### config.mk
export PLATFORM = asap7
export DESIGN_NAME = vending_control
export DESIGN_NICKNAME = d
export VERILOG_FILES = /design/src/rtl/vending_pkg.sv /design/src/rtl/vending_fsm.sv /design/src/rtl/vending_control.sv
export SDC_FILE = /design/constraint.sdc
export NUM_CORES = 1
export LEC_CHECK = 0
export BUFFER_PORTS_ARGS = -buffer_cell BUFx4_ASAP7_75t_R
export CORE_MARGIN = 3
export CORE_UTILIZATION = 60
export CORNER = TC
export DETAILED_ROUTE_END_ITERATION = 10
export GPL_ROUTABILITY_DRIVEN = 0
export PLACE_DENSITY_LB_ADDON = 0.1
export RECOVER_POWER = 25
export REMOVE_ABC_BUFFERS = 1
export SLEW_MARGIN = 25
export SYNTH_ARGS = -nofsm -noshare
export SYNTH_HDL_FRONTEND = slang
export SYNTH_HIERARCHICAL = 1
export SYNTH_MINIMUM_KEEP_SIZE = 0
export SYNTH_SLANG_ARGS = --single-unit
### constraint.sdc
# times in ps, capacitances in fF
create_clock -name clk -period 490 [get_ports clk]
set_input_delay 98 -clock clk [delete_from_list [all_inputs] [get_ports clk]]
set_output_delay 98 -clock clk [all_outputs]
set_load 1 [all_outputs]
### src/rtl/vending_pkg.sv
// Shared types and constants for the vending transaction controller.
// Holds the state encoding, default prices and the money width.
package vending_pkg;

    localparam int MONEY_W    = 8;
    localparam int DEF_PRICE0 = 3;
    localparam int DEF_PRICE1 = 4;
    localparam int DEF_PRICE2 = 5;
    localparam int DEF_PRICE3 = 6;

    typedef enum logic [2:0] {
        S_IDLE          = 3'd0,
        S_SELECT        = 3'd1,
        S_RECEIVE_MONEY = 3'd2,
        S_COMPARE       = 3'd3,
        S_PROCESS       = 3'd4,
        S_RETURN_CHANGE = 3'd5
    } state_t;

endpackage

### src/rtl/vending_fsm.sv
// Transaction state register and next-state logic.
// Ports: clk, reset_n, i_start, i_cancel, i_done_money, i_continue_buy,
//        i_out_stock, i_enough_money -> o_state (registered state).
module vending_fsm
    import vending_pkg::*;
(
    input  logic   clk,
    input  logic   reset_n,
    input  logic   i_start,
    input  logic   i_cancel,
    input  logic   i_done_money,
    input  logic   i_continue_buy,
    input  logic   i_out_stock,
    input  logic   i_enough_money,
    output state_t o_state
);

    state_t r_state;
    state_t w_next;

    always_ff @(posedge clk or negedge reset_n) begin
        if (!reset_n) begin
            r_state <= S_IDLE;
        end else begin
            r_state <= w_next;
        end
    end

    always_comb begin
        w_next = S_IDLE;
        case (r_state)
            S_IDLE: begin
                w_next = i_start ? S_SELECT : S_IDLE;
            end
            S_SELECT: begin
                if (i_cancel)
                    w_next = S_IDLE;
                else if (i_out_stock)
                    w_next = S_SELECT;
                else
                    w_next = S_RECEIVE_MONEY;
            end
            S_RECEIVE_MONEY: begin
                w_next = i_done_money ? S_COMPARE : S_RECEIVE_MONEY;
            end
            S_COMPARE: begin
                w_next = i_enough_money ? S_RETURN_CHANGE : S_PROCESS;
            end
            S_PROCESS: begin
                w_next = i_cancel ? S_RETURN_CHANGE : S_RECEIVE_MONEY;
            end
            S_RETURN_CHANGE: begin
                w_next = i_continue_buy ? S_SELECT : S_IDLE;
            end
            // Unused codes 6 and 7 recover to IDLE.
            default: begin
                w_next = S_IDLE;
            end
        endcase
    end

    assign o_state = r_state;

endmodule

### src/rtl/vending_control.sv
// Vending transaction controller: sum accumulator, item latch, stock.
// Ports: clk, reset_n, start, cancel, item_in, money, done_money,
//        continue_buy -> done, end_trans, sum_money, price, item_select, state.
module vending_control
    import vending_pkg::*;
#(
    parameter int INIT_STOCK = 3,
    parameter int PRICE0     = DEF_PRICE0,
    parameter int PRICE1     = DEF_PRICE1,
    parameter int PRICE2     = DEF_PRICE2,
    parameter int PRICE3     = DEF_PRICE3
) (
    input  logic               clk,
    input  logic               reset_n,
    input  logic               start,
    input  logic               cancel,
    input  logic [1:0]         item_in,
    input  logic [2:0]         money,
    input  logic               done_money,
    input  logic               continue_buy,
    output logic               done,
    output logic               end_trans,
    output logic [MONEY_W-1:0] sum_money,
    output logic [MONEY_W-1:0] price,
    output logic [1:0]         item_select,
    output logic [2:0]         state
);

    localparam int W_CLOG  = $clog2(INIT_STOCK + 1);
    localparam int STOCK_W = (W_CLOG > 2) ? W_CLOG : 2;

    state_t               w_state;
    logic [MONEY_W-1:0]   r_sum;
    logic [1:0]           r_item;
    logic                 r_bought;
    logic [STOCK_W-1:0]   r_stock [4];

    logic                 w_out_stock;
    logic                 w_enough;
    logic [MONEY_W-1:0]   w_price;
    logic [MONEY_W:0]     w_sum_add;
    logic [MONEY_W-1:0]   w_sum_sat;

    vending_fsm u_fsm (
        .clk            (clk),
        .reset_n        (reset_n),
        .i_start        (start),
        .i_cancel       (cancel),
        .i_done_money   (done_money),
        .i_continue_buy (continue_buy),
        .i_out_stock    (w_out_stock),
        .i_enough_money (w_enough),
        .o_state        (w_state)
    );

    always_comb begin
        w_price = '0;
        case (r_item)
            2'd0: w_price = MONEY_W'(PRICE0);
            2'd1: w_price = MONEY_W'(PRICE1);
            2'd2: w_price = MONEY_W'(PRICE2);
            default: w_price = MONEY_W'(PRICE3);
        endcase
    end

    // Stock check uses the live keypad code, not the latched one.
    assign w_out_stock = (r_stock[item_in] == '0);
    assign w_enough    = (r_sum >= w_price);

    // One extra bit catches the carry; a carry pins the sum at full scale.
    assign w_sum_add = {1'b0, r_sum} + (MONEY_W + 1)'(money);
    assign w_sum_sat = w_sum_add[MONEY_W] ? '1 : w_sum_add[MONEY_W-1:0];

    always_ff @(posedge clk or negedge reset_n) begin
        if (!reset_n) begin
            r_sum    <= '0;
            r_item   <= '0;
            r_bought <= 1'b0;
            for (int i = 0; i < 4; i++) begin
                r_stock[i] <= STOCK_W'(INIT_STOCK);
            end
        end else begin
            case (w_state)
                S_SELECT: begin
                    r_item <= item_in;
                end
                S_RECEIVE_MONEY: begin
                    r_sum <= w_sum_sat;
                end
                S_COMPARE: begin
                    // Leaving SELECT required stock, so this never wraps.
                    if (w_enough) begin
                        r_bought        <= 1'b1;
                        r_stock[r_item] <= r_stock[r_item] - 1'b1;
                    end
                end
                S_RETURN_CHANGE: begin
                    r_sum    <= '0;
                    r_bought <= 1'b0;
                end
                default: begin
                end
            endcase
        end
    end

    always_comb begin
        done        = 1'b0;
        end_trans   = 1'b0;
        sum_money   = '0;
        price       = '0;
        item_select = '0;
        if (w_state == S_RETURN_CHANGE) begin
            end_trans = 1'b1;
            sum_money = r_sum;
            done      = r_bought;
            if (r_bought) begin
                price       = w_price;
                item_select = r_item;
            end
        end
    end

    assign state = w_state;

endmodule

### asap7_excerpts/config.mk
# From asap7/config.mk (excerpt)
# A value set with ?= is a default, which the design's own settings replace.
export DONT_USE_CELLS          = *x1p*_ASAP7* *xp*_ASAP7*
export DONT_USE_CELLS          += SDF* ICG*
export MIN_ROUTING_LAYER       ?= M2
export MIN_CLK_ROUTING_LAYER   ?= M4
export MAX_ROUTING_LAYER       ?= M7
### asap7_excerpts/tech.lef
# From asap7/lef/asap7_tech_1x_201209.lef (excerpt)
LAYER M1
  TYPE ROUTING ;
  DIRECTION VERTICAL ;
  PITCH 0.036 ;
  WIDTH 0.018 ;
END M1
LAYER M2
  TYPE ROUTING ;
  DIRECTION HORIZONTAL ;
  WIDTH 0.018 ;
  PITCH 0.045 0.036 ;
END M2
LAYER M3
  TYPE ROUTING ;
  DIRECTION VERTICAL ;
  PITCH 0.036 ;
  WIDTH 0.018 ;
END M3
LAYER M4
  TYPE ROUTING ;
  DIRECTION HORIZONTAL ;
  PITCH 0.048 ;
  WIDTH 0.024 ;
END M4
LAYER M5
  TYPE ROUTING ;
  DIRECTION VERTICAL ;
  PITCH 0.048 ;
  WIDTH 0.024 ;
END M5
LAYER M6
  TYPE ROUTING ;
  DIRECTION HORIZONTAL ;
  PITCH 0.064 ;
  WIDTH 0.032 ;
END M6
LAYER M7
  TYPE ROUTING ;
  DIRECTION VERTICAL ;
  PITCH 0.064 ;
  WIDTH 0.032 ;
  TYPE ROUTING ;
  DIRECTION VERTICAL ;
END M7
# From asap7/lef/asap7sc7p5t_28_R_1x_220121a.lef (excerpt)
SITE asap7sc7p5t
  CLASS CORE ;
  SIZE 0.054 BY 0.270 ;
END asap7sc7p5t
### asap7_excerpts/setRC.tcl
# From asap7/setRC.tcl (excerpt)
# Resistance in kohm and capacitance in fF, per um of wire. Final timing uses extracted values instead.
set_layer_rc -layer M2 -resistance 4.62311E-02 -capacitance 1.84542E-01
set_layer_rc -layer M3 -resistance 3.63251E-02 -capacitance 1.53955E-01
set_layer_rc -layer M4 -resistance 2.03083E-02 -capacitance 1.89434E-01
set_layer_rc -layer M5 -resistance 1.93005E-02 -capacitance 1.71593E-01
set_layer_rc -layer M6 -resistance 1.18619E-02 -capacitance 1.76146E-01
set_layer_rc -layer M7 -resistance 1.25311E-02 -capacitance 1.47030E-01
set_wire_rc -signal -resistance 3.23151E-02 -capacitance 1.73323E-01
set_wire_rc -clock -resistance 5.13971E-02 -capacitance 1.44549E-01
### asap7_excerpts/cells.lib
/* An excerpt, not the whole library; the values are those that the flow read. Cells: for some kinds
   of gate, the type with the most instances after synthesis. It also covers part of the worst setup
   path after layout. Some of that path's arcs have their delay table, with only the index points
   near the path's slews and loads. All files have the units and conditions of the first. Other
   cells, attributes and tables are omitted. */
/* asap7/lib/NLDM/asap7sc7p5t_AO_RVT_TT_nldm_211120.lib.gz */
library (asap7sc7p5t_AO_RVT_TT_nldm_211120) {
  delay_model : table_lookup;
  capacitive_load_unit (1,ff);
  leakage_power_unit : "1pW";
  time_unit : "1ps";
  voltage_unit : "1V";
  nom_temperature : 25;
  nom_voltage : 0.7;
  operating_conditions (PVT_0P7V_25C) {
    process : 1;
    temperature : 25;
    voltage : 0.7;
  }
  cell (AO21x1_ASAP7_75t_R) {
    area : 0.08748;
    leakage_power () {
      value : 121.333;
    }
    pin (Y) {
      direction : output;
      function : "(A1 * A2) + (B)";
    }
    pin (A1) {
      direction : input;
      capacitance : 0.556025;
      rise_capacitance : 0.556025;
      fall_capacitance : 0.547479;
    }
    pin (A2) {
      direction : input;
      capacitance : 0.57002;
      rise_capacitance : 0.57002;
      fall_capacitance : 0.56961;
    }
    pin (B) {
      direction : input;
      capacitance : 0.570737;
      rise_capacitance : 0.56451;
      fall_capacitance : 0.570737;
    }
  }
}
/* asap7/lib/NLDM/asap7sc7p5t_INVBUF_RVT_TT_nldm_220122.lib.gz */
library (asap7sc7p5t_INVBUF_RVT_TT_nldm_211120) {
  lu_table_template (delay_template_7x7_x1) {
    variable_1 : input_net_transition;
    variable_2 : total_output_net_capacitance;
  }
  cell (BUFx4_ASAP7_75t_R) {
    area : 0.10206;
    pin (Y) {
      direction : output;
      function : "A";
      timing () {
        related_pin : "A";
        timing_sense : positive_unate;
        timing_type : combinational;
        cell_rise (delay_template_7x7_x1) {
          index_1 ("5, 10, 20");
          index_2 ("2.88, 5.76");
          values ( \
            "23.7587, 27.5835", \
            "25.4088, 29.4016", \
            "28.9771, 32.7854" \
          );
        }
      }
    }
    pin (A) {
      direction : input;
      capacitance : 0.538751;
      rise_capacitance : 0.538751;
      fall_capacitance : 0.538594;
    }
  }
  cell (INVx1_ASAP7_75t_R) {
    area : 0.04374;
    leakage_power () {
      value : 51.1588;
    }
    pin (Y) {
      direction : output;
      function : "!A";
      timing () {
        related_pin : "A";
        timing_sense : negative_unate;
        timing_type : combinational;
        cell_fall (delay_template_7x7_x1) {
          index_1 ("20, 40");
          index_2 ("2.88, 5.76");
          values ( \
            "18.4017, 27.697", \
            "24.5832, 35.049" \
          );
        }
      }
    }
    pin (A) {
      direction : input;
      capacitance : 0.619928;
      rise_capacitance : 0.619928;
      fall_capacitance : 0.619647;
    }
  }
}
/* asap7/lib/NLDM/asap7sc7p5t_SEQ_RVT_TT_nldm_220123.lib */
library (asap7sc7p5t_SEQ_RVT_TT_nldm_220123) {
  lu_table_template (delay_template_7x7) {
    variable_1 : input_net_transition;
    variable_2 : total_output_net_capacitance;
  }
  cell (DFFASRHQNx1_ASAP7_75t_R) {
    area : 0.37908;
    leakage_power () {
      value : 288.555;
    }
    pin (QN) {
      direction : output;
      function : "IQN";
      timing () {
        related_pin : "CLK";
        timing_sense : non_unate;
        timing_type : rising_edge;
        cell_fall (delay_template_7x7) {
          index_1 ("20, 40");
          index_2 ("2.88, 5.76, 11.52");
          values ( \
            "72.3062, 85.7377, 107.359", \
            "77.9739, 91.4094, 113.046" \
          );
        }
      }
    }
    pin (CLK) {
      direction : input;
      capacitance : 0.462899;
      rise_capacitance : 0.462899;
      fall_capacitance : 0.461096;
    }
    pin (D) {
      direction : input;
      capacitance : 0.561679;
      rise_capacitance : 0.561679;
      fall_capacitance : 0.558755;
    }
    pin (RESETN) {
      direction : input;
      capacitance : 0.73979;
      rise_capacitance : 0.73979;
      fall_capacitance : 0.737324;
    }
    pin (SETN) {
      direction : input;
      capacitance : 1.07945;
      rise_capacitance : 1.07724;
      fall_capacitance : 1.07945;
    }
    ff (IQN,IQNN) {
      clear : "!SETN";
      clocked_on : "CLK";
      next_state : "!D";
      preset : "!RESETN";
    }
  }
}
/* asap7/lib/NLDM/asap7sc7p5t_SIMPLE_RVT_TT_nldm_211120.lib.gz */
library (asap7sc7p5t_SIMPLE_RVT_TT_nldm_211120) {
  lu_table_template (delay_template_7x7_x1) {
    variable_1 : input_net_transition;
    variable_2 : total_output_net_capacitance;
  }
  cell (AND3x1_ASAP7_75t_R) {
    area : 0.08748;
    pin (Y) {
      direction : output;
      function : "(A * B * C)";
      timing () {
        related_pin : "B";
        timing_sense : positive_unate;
        timing_type : combinational;
        cell_rise (delay_template_7x7_x1) {
          index_1 ("40, 80, 160, 320");
          index_2 ("0.72, 1.44");
          values ( \
            "30.2558, 34.1009", \
            "36.0929, 39.9638", \
            "44.0733, 48.1499", \
            "55.2132, 59.7234" \
          );
        }
      }
    }
    pin (A) {
      direction : input;
      capacitance : 0.589755;
      rise_capacitance : 0.589102;
      fall_capacitance : 0.589755;
    }
    pin (B) {
      direction : input;
      capacitance : 0.553015;
      rise_capacitance : 0.553015;
      fall_capacitance : 0.541101;
    }
    pin (C) {
      direction : input;
      capacitance : 0.55229;
      rise_capacitance : 0.55229;
      fall_capacitance : 0.539277;
    }
  }
}
# Word-level counts from Yosys, hierarchy flattened
# Index checks and enable logic that the tools add are counted.
[op_classes]
n_reduce_logical = 8
mux = 29
magnitude_cmp = 4
eq_ne = 8
n_bitwise = 2
addsub = 2
[op_table]
columns = ["cell", "n"]
rows = [
  ["8-bit 2-to-1 mux", 4],
  ["3-bit one-hot mux with 6 select lines", 1],
  ["2-bit 2-to-1 mux", 8],
  ["8-bit one-hot mux with 2 select lines", 1],
  ["8-bit by 3-bit adder with 9-bit output", 1],
  ["3-bit one-hot mux with 3 select lines", 1],
  ["2-bit binary-select mux with 2-bit select", 2],
  ["8-bit bitwise mux", 1],
  ["8-bit greater-or-equal comparator", 1],
  ["1-bit 2-to-1 mux", 7],
  ["3-bit by 2-bit == test with 1-bit output, second input constant", 2],
  ["3-bit == test, second input constant", 2],
  ["3-bit greater-or-equal comparator, second input constant", 2],
  ["3-bit 2-to-1 mux", 2],
  ["2-bit inverter with 3-bit output", 2],
  ["2-bit demux with 2-bit select", 1],
  ["2-bit logical NOT", 2],
  ["2-bit AND reduction", 2],
  ["2-bit nonzero test", 2],
  ["3-bit by 1-bit == test with 1-bit output, second input constant", 1],
  ["3-bit logical NOT", 1],
  ["3-bit by 1-bit < comparator with 1-bit output, second input constant", 1],
  ["2-bit by 1-bit == test with 1-bit output, second input constant", 1],
  ["2-bit == test, second input constant", 1],
  ["4 further kinds", 4],
]
[totals]
elab_cells = 61
regBits = 22
in_bits = 11

# Depth between registers and ports, before layout
[depth]
ltp_word = 8
depth_mapped = 8
mapped_depth_nobuf = 8

# Cells and area by module
# Netlist, hierarchy kept.
[modules_own_cells]
columns = ["mod", "seq_area_each_um2", "n_inst", "area_per_inst_um2", "cells_per_inst"]
rows = [
  ["vending_control", 7.203, 1, 19.887, 159],
  ["vending_fsm", 1.137, 1, 2.814, 23],
]

# Least setup slack after synthesis
# No wires, ideal clock.
[synth_path]
path_type = "reg2out"
start = "reg u_fsm.r_state[0], in the netlist u_fsm/o_state[0]"
end = "out price[1]"
path_slack_ps = 153.0
stages_incl_launch_ff = 7
path_buffers = 1
required_ps = 392.0
arrival_time_ps = 239.0
path_cell_list = "DFFASRHQNx1 > INVx2 > INVx1 > OR3x1 > INVx1 > BUFx2 > AND3x1"
[synth_between]
elab_chain_cells = 2
[synth_rtl]
columns = ["element", "line", "rtl"]
rows = [
  ["start, declared", "vending_fsm.sv:18", "state_t r_state;"],
  ["start signal, assigned", "vending_fsm.sv:25", "r_state <= w_next;"],
  ["3-bit == test", "vending_control.sv:113", "if (w_state == S_RETURN_CHANGE) begin"],
  ["8-bit 2-to-1 mux", "vending_control.sv:113", ""],
  ["end, declared", "vending_control.sv:24", "output logic [MONEY_W-1:0] price,"],
]
# No other way between the ends.

# Worst setup path in the final report
# Same ends and word-level chain as after synthesis.

# Use of the excerpt's cells after synthesis
[synth_cells_by_type]
columns = ["cell", "n", "total_area_um2"]
rows = [
  ["DFFASRHQNx1", 22, 8.340],
  ["INVx1", 21, 0.919],
  ["AO21x1", 18, 1.575],
  ["AND3x1", 13, 1.137],
  ["types not in the excerpt (26)", 108, 10.731],
  ["total", 182, 22.701],
]

# Cell delays on the worst setup path of the routed design
# Extracted parasitics: loads include the wires, and delays are computed at the effective capacitance, not at the whole load.
[layout_launch]
path_type = "reg2out"
launch_clk_at_ps = 49.0
[layout_arcs]
columns = ["cell", "arc", "edge_in_out", "input_wire_delay_ps", "input_slew_ps", "fanout", "load_fF", "cell_delay_ps", "out_arrival_ps"]
rows = [
  ["DFFASRHQNx1", "CLK -> QN", "rise -> fall", 0.0, 39.5, 5, 4.36, 84.5, 133.5],
  ["INVx2", "A -> Y", "fall -> rise", 0.3, 50.1, 8, 5.32, 28.7, 162.5],
  ["INVx1", "A -> Y", "rise -> fall", 0.6, 35.8, 6, 3.91, 26.8, 189.9],
  ["OR3x1", "A -> Y", "fall -> fall", 0.3, 34.3, 2, 1.47, 37.3, 227.4],
  ["INVx1", "A -> Y", "fall -> rise", 0.1, 17.5, 13, 10.24, 48.5, 276.0],
  ["AND3x1", "B -> Y", "rise -> rise", 0.7, 96.8, 1, 0.93, 38.9, 315.6],
  ["BUFx4", "A -> Y", "rise -> rise", 0.1, 16.2, 1, 1.25, 25.4, 341.1],
]
[layout_capture]
arrival_time_ps = 341.3
required_ps = 392.0
path_slack_ps = 50.7

==> implementation parameters <==
Parameter                              Value

Outcome
  Outcome ... complete, no violations

Yosys
  Area share of the largest cell type after synthesis ... 36.74%
  Per-instance average area after synthesis ... roughly 0.12 um2
  Count of yosys warnings during synthesis ... 33
  Cell area after synthesis ... 22.70 um2
  Area leader, netlist ... DFFASRHQNx1_ASAP7_75t_R
  Synth Instances ... between 150 and 200
  Area contributors post-synth ... DFFASRHQNx1_ASAP7_75t_R 37%, AO21x1_ASAP7_75t_R 6.9%, AND3x1_ASAP7_75t_R 5.0%
  Library cells used by synthesis ... 30
  Number of storage elements in the synthesis netlist ... 22
  Seq/Total Area, Yosys ... between 30% and 40%

Final layout
  Final Cell Area ... about 27 um2
  Final antenna diode count ... 0
  Final net count ... ~240
  Synth-to-Final Area Change ... 20.55%
  Fraction of final layout cells sized beyond drive strength 1 ... a little under a third
  Most frequent standard cell in the layout excluding fill and tap cells ... BUFx4_ASAP7_75t_R
  Most used cells in the layout excluding fill and tap cells ... 27 x BUFx4_ASAP7_75t_R, 22 x DFFASRHQNx1_ASAP7_75t_R, 22 x TIEHIx1_ASAP7_75t_R, 21 x INVx1_ASAP7_75t_R, 18 x AO21x1_ASAP7_75t_R

Setup path
  CP Data Required Time ... a little under 400 ps
  Data arrival time of the critical path ... 341 ps
  Kind of launch point of the worst setup path ... register
  Crit-path max FO ... 13
  Crit Path Class ... register to output pin
  Critical path capture point type ... output pin
  Number of cell instances on the worst register-to-register path ... 7
  Crit path from ... u_fsm/o_state[0]
  RR Startpoint ... r_item[1]

Power
  Internal power summed over all cells ... between 150 and 200 uW
  Share of total power in the clock network ... 8.2%
  Total power density per cell area ... between 10000 and 15000 nW/um2
  Share of power burned in combinational logic ... 54.1%
  Sw Pwr ... 132.4 uW
  Worst IR drop on VDD ... 3.382 mV
  Part of the total power dissipated in sequential elements ... 37.6%
  Sw Ratio ... a little over two fifths
  Static leakage ... about 0.021 uW

Clock tree
  Post-CTS clock slew at the launch and capture registers of the worst setup and hold paths ... 42 ps
  Buffer cell driving the clock tree root ... BUFx2_ASAP7_75t_R
  Setup bufs post-CTS ... 0
  Number of buffers added to fix hold violations after cts ... 0
  PostCTS Resize Cnt ... 0
  CTS tree ... built
  Clock net sink count ... 22
  Worst-Skew Late Latency ... ~51 ps
  Clock H-tree levels ... 1
  Total clock buffers created by CTS ... 3
  Maximum clock path buffer count ... 2

Route
  Total Routed Length ... 525 um
  Number of detailed-routing iterations run before antenna repair ... 2
  Number of remaining DRC errors ... 0
  Detail-routed via count per cell ... just under 7
  Number of routed nets with antenna violations ... 0
  Routed len/inst ... roughly 1.9 um
  Number of vias after detailed routing ... 1824
  Number of DRC violations after detailed-routing iteration 0 ... 66

STA
  Final critical-path required period ... 439.3 ps
  Number of max-slew violations in the final report ... 0
  Relative slew slack ... 64.05%
  Post-route fraction of the period consumed by the critical path ... 89.65%
  Final Setup Violations ... 0
  Number of failing hold endpoints at the final stage ... 0
  Slew at the pin closest to its max-slew limit ... roughly 120 ps
  Unrepaired setup endpoints after global routing ... false
  Minimum setup slack in the final design ... 50.70 ps
  Upper clock frequency limit ... 2276 MHz
  Worst setup skew after layout ... 5.319 ps
  Total Negative Setup Slacks ... 0 ps

GRT
  M2 usage ... 7.888%
  Largest net degree at the start of global routing ... 23
  Grt M3 use ... a little under 9%
  Congestion Overflow GR ... 0
  M4 usage in global routing ... about 2.2%
  First-pass GRT wire length ... 824 um
  Most heavily used metal layer in global routing ... M3
  Number of global-route vias before repair ... between 1500 and 2000
  All-Layer GR Usage ... 4.226%

Run
  Max_cap viols ... 0

Min path
  Hold crit path type ... input pin to asynchronous set/reset pin

Placement
  Post-placement setup slack ... 113.5 ps
  IO buf count ... 28
  Placed Instance Area ... 27.10 um2
  Detailed Place HPWL ... between 400 and 500 um

Die
  Die Height ... 12.15 um
  Effective utilization at floorplan ... between 60 and 70%
  Io pins ... 34
  Die width ... 12.15 um
  Die area ... 147.6 um2
  Row cnt ... 21
  CORE AREA ... roughly 35 um2
[path summary, 6_finish.rpt]
kind                                          to  slack (ps)
min in group clk                        r_sum[7]          70
max in group asynchronous             r_stock[0]         373
worst max register to register  u_fsm/o_state[0]         138
worst min-delay path                   r_item[0]          55
worst min register to register          r_sum[7]          70
worst max-delay path                    price[1]          51
[final cells by class]
| cell class | instances | area, um2 |
|---|---|---|
| multi-input cells | 121 | 12.17 |
| repair buffers | 29 | 2.916 |
| clock buffers | 3 | 0.2187 |
| clock inverters | 1 | 0.07290 |
| tie cells | 27 | 1.181 |
| flip-flops and latches | 22 | 8.340 |
| fillers | 180 | 7.232 |
| well taps | 42 | 1.225 |
| inverters | 26 | 1.239 |
[critical path, stage by stage (launching register included)]
cell and delay [ps]:
DFFASRHQNx1_ASAP7_75t_R 84, INVx2_ASAP7_75t_R 29, INVx1_ASAP7_75t_R 27, OR3x1_ASAP7_75t_R 37, INVx1_ASAP7_75t_R 48, AND3x1_ASAP7_75t_R 39
BUFx4_ASAP7_75t_R 25
[per-stage QoR]
stage	std cells	utilization (%)	hold slack [ps]	total power (uW)
global route	271	79.10	54.09	315.0
detailed placement	267	78.34	71.11	279.5
global placement	267	78.34	71.52	274.7
CTS	271	79.18	49.82	303.1
finish	271	79.10	54.64	304.7
floorplan	196	-	67.79	248.2
[metal layers]
metal  vias to the layer above  wire [um]
M5                           0         20
M3                         154        261
M6                           0          0
M4                          18         83
M2                         969        160
M1                         683          -
M7                           -          0
[logic make-up after synthesis]
logic type      count (synthesis)  share of synthesized area (%)
compound gates                 39                          17.66
other cells                     3                         0.5780
xor+xnor                        7                          4.945
fa+ha+maj                       2                          1.477
flops                          22                          36.74
simple gates                   73                          29.54
buf+inv                        36                          9.056
[state kept, by name, indices dropped and copies added (netlist names)]
signal and cells:
u_fsm/o_state 3, r_sum 8, r_bought 1, r_stock 8, r_item 2
[cells in the mapped netlist, drive strengths merged]
master / instances
OAI22: 1
TIELO: 1
XOR2: 1
NAND2: 10
OA211: 9
INV: 26
AND3: 13
AND2: 9
AND5: 1
MAJ: 1
OR4: 5
FA: 1
DFFASRHQN: 22
AND4: 8
OR3: 13
NOR3: 1
BUF: 10
XNOR2: 6
OR5: 1
OAI21: 3
AO21: 18
TIEHI: 2
OA21: 7
NOR2: 11
OA222: 1
OR2: 1
[power by group through the flow]
| stage | combinational (uW) | clock (uW) | sequential (uW) |
|---|---|---|---|
| after global routing | 172 | 26.5 | 116 |
| after floorplan | 138 | 0 | 110 |
| after global placement | 160 | 0 | 115 |
| after detailed placement | 164 | 0 | 116 |
| final | 165 | 25.0 | 115 |
| after CTS | 164 | 24.8 | 114 |
Note: power is estimated with default switching activity, not from simulation.
